==> src/rtl/byte_word_packer.sv <==
// Byte-to-word packer: collects BYTE_W-bit symbols over a valid/ready handshake
// and presents DATA_W-bit words (full or flushed partials) to a downstream register.
module byte_word_packer #(
    parameter int DATA_W    = 32,
    parameter int BYTE_W    = 8,
    parameter int LSB_FIRST = 1
) (
    input  logic              clk,
    input  logic              rst,
    input  logic [BYTE_W-1:0] in_data,
    input  logic              in_valid,
    output logic              in_ready,
    input  logic              flush,
    output logic [DATA_W-1:0] word_out,
    output logic              word_valid,
    input  logic              word_ready,
    output logic [2:0]        byte_cnt
);

    localparam int NB = DATA_W / BYTE_W;
    localparam int CW = (NB > 1) ? $clog2(NB) : 1;

    typedef enum logic {COLLECT, HOLD} state_t;

    state_t            state, state_nxt;
    logic [CW-1:0]     cnt, cnt_nxt;
    logic [DATA_W-1:0] buffer, buf_nxt, packed_buf, word_nxt;
    logic [2:0]        bc_nxt;
    logic [CW:0]       fill;
    logic              accept;
    logic              emit;

    assign in_ready = rst & (state == COLLECT);
    assign accept   = in_valid & in_ready;
    assign fill     = {1'b0, cnt} + (CW+1)'(accept);

    // Buffer contents as they would be after this cycle's byte (if any) lands.
    always_comb begin
        packed_buf = buffer;
        if (accept) begin
            if (LSB_FIRST != 0) begin
                for (int unsigned i = 0; i < NB; i++) begin
                    if (cnt == CW'(i))
                        packed_buf[i*BYTE_W +: BYTE_W] = in_data;
                end
            end else begin
                packed_buf = (buffer << BYTE_W) | DATA_W'(in_data);
            end
        end
    end

    // A word leaves on the last byte of a lane set, or on flush with anything pending.
    assign emit = (accept && (cnt == CW'(NB-1))) || (flush && (fill != '0));

    always_comb begin
        state_nxt = state;
        cnt_nxt   = cnt;
        buf_nxt   = buffer;
        word_nxt  = word_out;
        bc_nxt    = byte_cnt;
        case (state)
            COLLECT: begin
                if (emit) begin
                    word_nxt  = packed_buf;
                    bc_nxt    = 3'(fill);
                    cnt_nxt   = '0;
                    buf_nxt   = packed_buf;
                    state_nxt = HOLD;
                end else if (accept) begin
                    cnt_nxt = cnt + CW'(1);
                    buf_nxt = packed_buf;
                end
            end
            HOLD: begin
                if (word_ready) begin
                    buf_nxt   = '0;
                    state_nxt = COLLECT;
                end
            end
            default: state_nxt = COLLECT;
        endcase
    end

    always_ff @(posedge clk or negedge rst) begin
        if (!rst) begin
            state      <= COLLECT;
            cnt        <= '0;
            buffer     <= '0;
            word_out   <= '0;
            word_valid <= 1'b0;
            byte_cnt   <= '0;
        end else begin
            state      <= state_nxt;
            cnt        <= cnt_nxt;
            buffer     <= buf_nxt;
            word_out   <= word_nxt;
            word_valid <= (state_nxt == HOLD);
            byte_cnt   <= bc_nxt;
        end
    end

endmodule

==> config.mk <==
export PLATFORM = ihp-sg13g2
export DESIGN_NAME = byte_word_packer
export DESIGN_NICKNAME = d
export VERILOG_FILES = /design/src/rtl/byte_word_packer.sv
export SDC_FILE = /design/constraint.sdc
export NUM_CORES = 1
export LEC_CHECK = 0
export ABC_CLOCK_PERIOD_IN_PS = 2100
export BUFFER_PORTS_ARGS = -buffer_cell sg13g2_buf_4
export CAP_MARGIN = 20
export CORE_MARGIN = 20
export CORE_UTILIZATION = 61
export CTS_CLUSTER_DIAMETER = 60
export DETAILED_ROUTE_END_ITERATION = 8
export HOLD_SLACK_MARGIN = 0.02
export PLACE_DENSITY_LB_ADDON = 0.15
export SYNTH_ARGS = -nofsm -noshare
export SYNTH_HDL_FRONTEND = slang
export SYNTH_SLANG_ARGS = --single-unit
==> constraint.sdc <==
create_clock -name clk -period 2.1 [get_ports clk]
set_clock_uncertainty 0.15 [all_clocks]
set_input_delay 0.42 -clock clk [delete_from_list [all_inputs] [get_ports clk]]
set_output_delay 0.42 -clock clk [all_outputs]
set_load 0.005 [all_outputs]
==> out/results.tsv, run 1 <==
metric	value	unit
cap_violations	0	
yosysTopAreaCell	dfrbpq_1	
cts_tree	done	
holdBufCountCts	0	
ant_nets	0	
drtIter0Drc	84	
criticalPathCategory	reg2reg	
violations	fanout limit	
critical_path_arrival	1.64	ns
grt_pass1_wl	15800	microns
synth_warnings	1	
post_cts_resize_count	0	
start_util	0.648	
cts_buffers	17	
clock_sinks	70	
drv_fanout	1	
drcViolationCount	0	
syn_area	6110	sq um
wl_per_cell	28.8	microns
grt_overflow	0	
yosysTopAreaCellShare	0.561	
holdCritPathClass	in2reg	
synth-simple-area-share	0.0866	
clock_latency	0.33	ns
vias	2203	
dpl_cell_area	6700	sq um
setup-violations-final	0	
final_area	7150	sq um
cts_root_buf	buf_4	
die_h	140	microns
period_share	0.752	
drt-metal2-wl	5350	microns
p_int	3.93	mW
syn_avg_cell_area	23.6	sq um
synthMostInstantiatedCell	dfrbpq_1	
postSynthCellCount	259	
synth.top_cells.by_count	dfrbpq_1 (70), mux2_1 (62), a21o_1 (33)	
pin_count	50	
portBuffers	49	
setup_tns	0	ns
fin_crit	1.58	ns
drive_gt1_frac	0.244	
avgViaCountPerCell	6.33	
cp-start-kind	flop	
antenna_found_initial	0	
worst_slew_pin_slew	0.263	ns
antennaDiodeCount	0	
fillerInstances	395	
dieArea	19600	sq um
wl_metal3	4590	microns
final_nets	353	
core	9430	sq um
wl_metal4	89	microns
ys_types	24	
synth-seq-area-share	0.561	
firstDrtPassIters	4	
clk_pin_slew	0.03	ns
fmax	0.633	GHz
synth-xor-area-share	0.00237	
finalMaxSlewViolations	0	
hold_violations	0	
die_x	140	microns
powerDensity	685	nW/um^2
worstPathRequired	2.16	ns
track_usage	0.0733	
htree_levels	4	
grt_pass1_vias	2378	
dp_hpwl	7390	microns
p_sw_frac	0.196	
synth_mux_area_frac	0.207	
detail_route.wirelength	10000	microns
synth-compound-area-share	0.0872	
synthTopCellsByArea	dfrbpq_1 (56%), mux2_1 (18%), a21o_1 (6.9%), and2_1 (4.6%), buf_16 (3.0%)	
n_tap_cell	0	
p_sw	0.958	mW
end_kind	flop	
grt_max_degree	17	
rows	25	
gp_congestion	0.498	
status	complete, but fails checks	
p_clk_frac	0.194	
ir_drop	7280	uV
pwr-share-seq	0.560	
cts_max_path_buffers	2	
synth_flop_cell	dfrbpq_1	
path_max_fanout	8	
synth_comb_area_leader	multiplexers	
post-cts-setup-buffers	0	
synthToLayoutAreaGrowth	16.9	%
p_leak	195	nW
syn-num-nets	272	
ys_seq_elements	70	
maxSlewHeadroom	0.895	
rsz0062_at_grt	false	
combPwrFrac	0.246	
## sequential cells by signal, indices dropped and copies added, names as in the netlist
| register | flops |
|---|---|
| word_out | 32 |
| buffer | 32 |
| byte_cnt | 3 |
| state | 1 |
| cnt | 2 |
## worst max-delay path: stages (launching register included)
cell      delay, ns
dfrbpq_1       0.25
nand3b_1       0.29
buf_1          0.17
or2_1          0.23
mux2_2         0.24
a21o_1         0.14
## logic make-up after synthesis
| kind of cell | count (synthesis) |
|---|---|
| multiplexers | 69 |
| AND/OR/NAND/NOR | 57 |
| XOR/XNOR | 1 |
| buffers and inverters | 17 |
| flip-flops | 70 |
| AO/OA/AOI/OAI | 45 |
## metrics by stage
step / setup slack [ns] / utilization / instances / total power [mW] / hold WS [ns]
final: 0.521 / 0.757 / 348 / 4.89 / 0.0998
after global routing: 0.428 / 0.757 / 348 / 5.11 / 0.0878
after CTS: 0.510 / 0.757 / 348 / 4.94 / 0.0898
after detailed placement: 0.272 / 0.710 / 321 / 3.98 / 0.151
after global placement: 0.309 / 0.710 / 321 / 3.94 / 0.145
after floorplan: 0.729 / - / 259 / 3.54 / 0.134
## power by group through the flow
stage / combinational (mW) / clock (mW) / sequential (mW)
2_1_floorplan: 0.832 / 0 / 2.71
3_3_place_gp: 1.20 / 0 / 2.75
3_5_place_dp: 1.22 / 0 / 2.76
4_1_cts: 1.23 / 0.960 / 2.74
5_1_grt: 1.31 / 1.01 / 2.78
6_report: 1.20 / 0.949 / 2.74
## metal layers
layer   GRT usage  part of all wire
Metal3      0.118              0.46
Metal2      0.184              0.53
Metal4          0            0.0089
Metal5          0                 0
## worst paths after layout
path,endpoint,slack (ns),startpoint,cells after the start
setup / recovery,buffer[12],0.52,state,5
hold / removal,state,0.1,word_ready,2
setup reg to reg,buffer[12],0.52,state,5
hold reg to reg,buffer[6],0.16,buffer[6],1
max in group asynchronous,word_out[18],0.63,rst,6
min in group asynchronous,byte_cnt[2],0.14,rst,1
## final cells by class
type / count / area, sq um / share of cell area
clock buffer: 17 / 392 / 0.0549
clock inverter: 10 / 54.4 / 0.00762
inverter: 6 / 32.7 / 0.00457
multi-input combinational: 172 / 2340 / 0.328
sequential: 70 / 3430 / 0.480
timing repair buffer: 73 / 894 / 0.125
## cell usage in the layout, fill, tap and decap left out, drive strengths merged
cell | Yosys | layout
buf | 11 | 90
dfrbpq | 70 | 70
mux2 | 69 | 69
a21o | 33 | 33
and2 | 31 | 31
inv | 6 | 16
o21ai | 7 | 7
or2 | 6 | 6
nand2 | 5 | 5
a21oi | 5 | 5
nor2b | 4 | 4
nor2 | 3 | 3
nand3b | 2 | 2
nand2b | 2 | 2
nor3 | 2 | 2
nor4 | 1 | 1
nand3 | 1 | 1
xnor2 | 1 | 1
(Power assumes the default switching activity.)
==> run 2, diff against run 1 <==
--- a/config.mk
+++ b/config.mk
@@ -5,11 +5,11 @@
 export SDC_FILE = /design/constraint.sdc
 export NUM_CORES = 1
 export LEC_CHECK = 0
-export ABC_CLOCK_PERIOD_IN_PS = 2100
+export ABC_CLOCK_PERIOD_IN_PS = 1500
 export BUFFER_PORTS_ARGS = -buffer_cell sg13g2_buf_4
 export CAP_MARGIN = 20
 export CORE_MARGIN = 20
-export CORE_UTILIZATION = 61
+export CORE_UTILIZATION = 57
 export CTS_CLUSTER_DIAMETER = 60
 export DETAILED_ROUTE_END_ITERATION = 8
 export HOLD_SLACK_MARGIN = 0.02
==> constraint.sdc (replaced) <==
create_clock -name clk -period 1.5 [get_ports clk]
set_clock_uncertainty 0.15 [all_clocks]
set_input_delay 0.3 -clock clk [delete_from_list [all_inputs] [get_ports clk]]
set_output_delay 0.3 -clock clk [all_outputs]
set_load 0.005 [all_outputs]
==> out/results.tsv, run 2 (same netlist as run 1, synthesis figures left out) <==
metric	value	unit	change
fmax	0.769	GHz	was 0.633 GHz
p_leak	234	nW	was 195 nW
rows	26		was 25
final_area	7320	sq um	was 7150 sq um
status	complete, but fails checks		unchanged
end_kind	flop		unchanged
track_usage	0.0730		was 0.0733
finalWorstSetupSlack	0.200	ns	was 0.521 ns
final_common_cell	dfrbpq_1		unchanged
portBuffers	49		unchanged
critical_path_arrival	1.37	ns	was 1.64 ns
violations	fanout limit		unchanged
powerDensity	951	nW/um^2	was 685 nW/um^2
pin_count	50		unchanged
die_h	144	microns	was 140 microns
setup-violations-final	0		unchanged
cts_max_path_buffers	2		unchanged
antennaDiodeCount	0		unchanged
cp-start-kind	flop		unchanged
period_share	0.867		was 0.752
dp_slack	0.0767	ns	was 0.272 ns
p_total	6.95	mW	was 4.89 mW
dieArea	20600	sq um	was 19600 sq um
grt_overflow	0		unchanged
clock_latency	0.34	ns	was 0.33 ns
busiest_layer	Metal2		unchanged
die_x	144	microns	was 140 microns
cap_violations	0		unchanged
cts_tree	done		unchanged
drtIter0Drc	128		was 84
ant_nets	0		unchanged
criticalPathCategory	reg2reg		unchanged
finalMaxSlewViolations	0		unchanged
path_max_fanout	8		unchanged
grt_pass1_vias	2423		was 2378
clk_pin_slew	0.03	ns	about the same
avgViaCountPerCell	6.10		was 6.33
dp_hpwl	7670	microns	was 7390 microns
detail_route.wirelength	10300	microns	was 10000 microns
holdCritPathClass	in2reg		unchanged
htree_levels	4		unchanged
cts_root_buf	buf_4		unchanged
use_metal2	0.184		about the same
grt_util_metal4	0		unchanged
grt_max_degree	17		unchanged
rsz0062_at_grt	false		unchanged
fin_crit	1.30	ns	was 1.58 ns
n_tap_cell	0		unchanged
synthToLayoutAreaGrowth	19.6	%	was 16.9%
drcViolationCount	0		unchanged
antenna_found_initial	0		unchanged
hold_violations	0		unchanged
firstDrtPassIters	4		unchanged
grt_pass1_wl	16100	microns	was 15800 microns
core	10100	sq um	was 9430 sq um
maxSlewHeadroom	0.904		was 0.895
vias	2183		was 2203
clock_sinks	70		unchanged
final_nets	363		was 353
setup_tns	0	ns	unchanged
gp_congestion	0.493		was 0.498
grt_util_metal3	0.116		was 0.118
drive_gt1_frac	0.254		was 0.244
start_util	0.603		was 0.648
cts_buffers	17		unchanged
reg_top3	buffer: 32 flops, word_out: 32 flops, byte_cnt: 3 flops		unchanged
drv_fanout	1		unchanged
worst_slew_pin_slew	0.240	ns	was 0.263 ns
dpl_cell_area	6840	sq um	was 6700 sq um
final_cell_mix	dfrbpq_1 (70), mux2_1 (62), buf_4 (52), a21o_1 (33), and2_1 (31)		was dfrbpq_1 (70), mux2_1 (62), buf_4 (50), a21o_1 (33), and2_1 (31)
wl_per_cell	28.8	microns	about the same
ir_drop	6130	uV	was 7280 uV
worstPathRequired	1.57	ns	was 2.16 ns
-- run 2: cell types whose count changed in the layout (fill, tap and decap cells not counted), sizes merged --
cell | previous run | this run
buf | 90 | 98
dlygate4sd3 | 0 | 2
-- run 2: worst max-delay path, stage by stage (launching register included) --
cell and delay [ns]:
dfrbpq_1 0.23, nand3b_1 0.10, buf_2 0.13, or2_1 0.13, buf_4 0.14, mux2_1 0.19
a21o_1 0.12
-- run 2: path summary, 6_finish.rpt --
kind	startpoint	end	slack, ns	cells after the start
setup / recovery	state	buffer[28]	0.20	6
hold / removal	flush	cnt[0]	0.06	3
setup reg to reg	state	buffer[28]	0.20	6
hold reg to reg	byte_cnt[0]	byte_cnt[0]	0.16	2
max in group asynchronous	rst	word_out[8]	0.52	4
min in group asynchronous	rst	buffer[5]	0.16	2
-- run 2: layout make-up --
| cell class | instances | area [sq um] |
|---|---|---|
| Fill cell | 450 | 2830 |
| Clock inverter | 10 | 54.4 |
| Clock buffer | 17 | 392 |
| Multi-Input combinational cell | 172 | 2340 |
| Inverter | 6 | 32.7 |
| Sequential cell | 70 | 3430 |
| Timing Repair Buffer | 83 | 1070 |
-- run 2: repair_timing --
item,4_1_cts,5_1_grt
endpoints found under the hold margin,3,0
setup buffers,0,0
resized for setup,0,0
endpoints found under the setup margin,0,0
hold buffers,2,0
-- run 2: power by group --
group / internal, mW / switching (mW)
combinational: 1.19 / 0.597
sequential: 3.57 / 0.263
clock: 0.824 / 0.515
total: 5.58 / 1.37
-- run 2: layer usage --
| metal | vias to the layer above | routed length [microns] | part of all wire |
|---|---|---|---|
| Metal1 | 1154 | - | - |
| Metal2 | 998 | 5700 | 0.55 |
| Metal3 | 31 | 4480 | 0.43 |
| Metal4 | 0 | 144 | 0.014 |
| Metal5 | - | 0 | 0 |
-- run 2: through the flow --
stage	util	hold slack, ns	std cells
4_1_cts	0.721	0.0484	358
3_3_place_gp	0.674	0.147	329
5_1_grt	0.721	0.0466	358
2_1_floorplan	-	0.134	259
3_5_place_dp	0.674	0.142	329
6_report	0.721	0.0597	358
==> run 3, diff against run 2 <==
--- a/config.mk
+++ b/config.mk
@@ -8,8 +8,10 @@
 export ABC_CLOCK_PERIOD_IN_PS = 1500
 export BUFFER_PORTS_ARGS = -buffer_cell sg13g2_buf_4
 export CAP_MARGIN = 20
+export CELL_PAD_IN_SITES_DETAIL_PLACEMENT = 0
+export CELL_PAD_IN_SITES_GLOBAL_PLACEMENT = 1
 export CORE_MARGIN = 20
-export CORE_UTILIZATION = 57
+export CORE_UTILIZATION = 48
 export CTS_CLUSTER_DIAMETER = 60
 export DETAILED_ROUTE_END_ITERATION = 8
 export HOLD_SLACK_MARGIN = 0.02
==> out/results.tsv, run 3 (same netlist as run 1, synthesis figures left out) <==
metric	value	unit	change
path_common_cell	mux2_1		
grt_pass1_wl	16200	microns	was 16100 microns
p_int	5.58	mW	about the same
post_cts_resize_count	0		unchanged
rsz0062_at_grt	false		unchanged
start_util	0.497		was 0.603
pin_count	50		unchanged
cp.buffers_inverters	2		unchanged
powerDensity	948	nW/um^2	was 951 nW/um^2
grt_pass1_vias	2433		was 2423
final_nets	361		was 363
clock_sinks	70		unchanged
setup-violations-final	0		unchanged
final_area	7320	sq um	about the same
pwr-share-seq	0.551		about the same
track_usage	0.0625		was 0.0730
p_clk_frac	0.193		was 0.192
maxSlewHeadroom	0.906		was 0.904
detail_route.wirelength	10300	microns	about the same
gp_congestion	0.486		was 0.493
fin_cells	356		was 358
p_leak	373	nW	was 234 nW
worst_slew_pin_slew	0.235	ns	was 0.240 ns
reg2reg_slack	0.18	ns	was 0.20 ns
wl_per_cell	29.0	microns	was 28.8 microns
final_cell_mix	dfrbpq_1 (70), mux2_1 (62), buf_4 (52), a21o_1 (33), and2_1 (31)		unchanged
reg2reg_to	word_out[14]		was buffer[28]
numPlacedInstances	328		was 329
finalMaxSlewViolations	0		unchanged
p_total	6.94	mW	was 6.95 mW
holdBufCountCts	1		was 2
p_sw	1.35	mW	was 1.37 mW
rows	29		was 26
path_max_fanout	8		unchanged
dp_hpwl	7760	microns	was 7670 microns
antennaDiodeCount	0		unchanged
seqCellArea	3430	sq um	unchanged
grt_overflow	0		unchanged
p_sw_frac	0.195		was 0.198
fmax	0.755	GHz	was 0.769 GHz
dieArea	23400	sq um	was 20600 sq um
portBuffers	49		unchanged
crit_start	cnt[0]		was state
avgViaCountPerCell	6.05		was 6.10
clock_latency	0.33	ns	was 0.34 ns
fin_crit	1.32	ns	was 1.30 ns
cap_violations	0		unchanged
final_common_cell	dfrbpq_1		unchanged
post-cts-setup-buffers	0		unchanged
drive_gt1_frac	0.258		was 0.254
critical_path_arrival	1.38	ns	was 1.37 ns
drcViolationCount	0		unchanged
crit-reg2reg-launch	cnt[0]		was state
core	12300	sq um	was 10100 sq um
min_path_cells	3		unchanged
antenna_found_initial	0		unchanged
n_tap_cell	0		unchanged
reg_top3	buffer: 32 flops, word_out: 32 flops, byte_cnt: 3 flops		unchanged
die_x	153	microns	was 144 microns
hold_violations	0		unchanged
cts_root_buf	buf_4		unchanged
grt_max_degree	17		unchanged
synthToLayoutAreaGrowth	19.8	%	was 19.6%
holdCritPathClass	in2reg		unchanged
cp-start-kind	flop		unchanged
finalWorstSetupSlack	0.175	ns	was 0.200 ns
end_kind	flop		unchanged
ant_nets	0		unchanged
criticalPathCategory	reg2reg		unchanged
holdCritStartpoint	flush		unchanged
cts_tree	done		unchanged
reg2regPathDepth	6		unchanged
fillerInstances	599		was 450
worstPathRequired	1.56	ns	was 1.57 ns
path_cells	buf_1, nand2b_1, or2_1, buf_2, mux2_1, mux2_1		was nand3b_1, buf_2, or2_1, buf_4, mux2_1, a21o_1
dp_slack	0.0490	ns	was 0.0767 ns
status	complete, but fails checks		unchanged
drtIter0Drc	66		was 128
die_h	153	microns	was 144 microns
htree_levels	4		unchanged
drv_fanout	1		unchanged
cts_buffers	17		unchanged
cpPeakStageDelay	0.27	ns	was 0.23 ns
setup_tns	0	ns	unchanged
holdPathEnd	cnt[0]		unchanged
combPwrFrac	0.256		was 0.257
cts_max_path_buffers	2		unchanged
ir_drop	5970	uV	was 6130 uV
firstDrtPassIters	4		unchanged
violations	fanout limit		unchanged
vias	2153		was 2183
multi_input_area	2340	sq um	unchanged
cp_slowest_cell	dfrbpq_1		unchanged
dpl_cell_area	6860	sq um	was 6840 sq um
clk_pin_slew	0.03	ns	about the same
critPathTopFamily	flip-flops		was buffers and inverters
period_share	0.883		was 0.867
==> run 3: cell count changes in the layout (fill, tap and decap cells not counted), sizes merged <==
cell	delta
buf	-1
dlygate4sd3	-1
==> run 3: power by group through the flow <==
stage / registers, mW / clock network, mW / logic (mW)
2_1_floorplan: 3.79 / 0 / 1.16
3_3_place_gp: 3.84 / 0 / 1.79
3_5_place_dp: 3.86 / 0 / 1.81
4_1_cts: 3.83 / 1.37 / 1.82
5_1_grt: 3.88 / 1.44 / 1.94
6_report: 3.82 / 1.34 / 1.78
==> run 3: worst reg2reg max path, stage delays in order, from the launching register on <==
cell	delay, ns
dfrbpq_1	0.27
buf_1	0.13
nand2b_1	0.11
or2_1	0.15
buf_2	0.13
mux2_1	0.14
mux2_1	0.12
==> run 3: final cells by class <==
class / instances / area share
Inverter: 6 / 0.00446
Clock buffer: 17 / 0.0535
Clock inverter: 10 / 0.00743
Timing Repair Buffer: 81 / 0.146
Sequential cell: 70 / 0.468
Multi-Input combinational cell: 172 / 0.320
==> run 3: worst max-delay path by stage <==
stage	end	slack [ns]	depth (start not counted)
global placement	buffer[23]	0.06	4
CTS	word_out[14]	0.17	6
global route	word_out[11]	0.10	6
floorplan	word_out[8]	0.25	6
finish	word_out[14]	0.18	6
detailed placement	buffer[23]	0.05	4
==> run 3: routing by layer <==
layer | up-vias | global-route usage | wire length (microns)
Metal2 | 981 | 0.153 | 5490
Metal5 | - | 0 | 12
Metal4 | 6 | 0 | 37
Metal3 | 15 | 0.103 | 4790
Metal1 | 1151 | - | -
==> run 3: through the flow <==
step	util	hold WS [ns]
after global placement	0.557	0.140
after CTS	0.595	0.0486
after detailed placement	0.557	0.149
after global routing	0.595	0.0523
final	0.595	0.0660
after floorplan	-	0.134
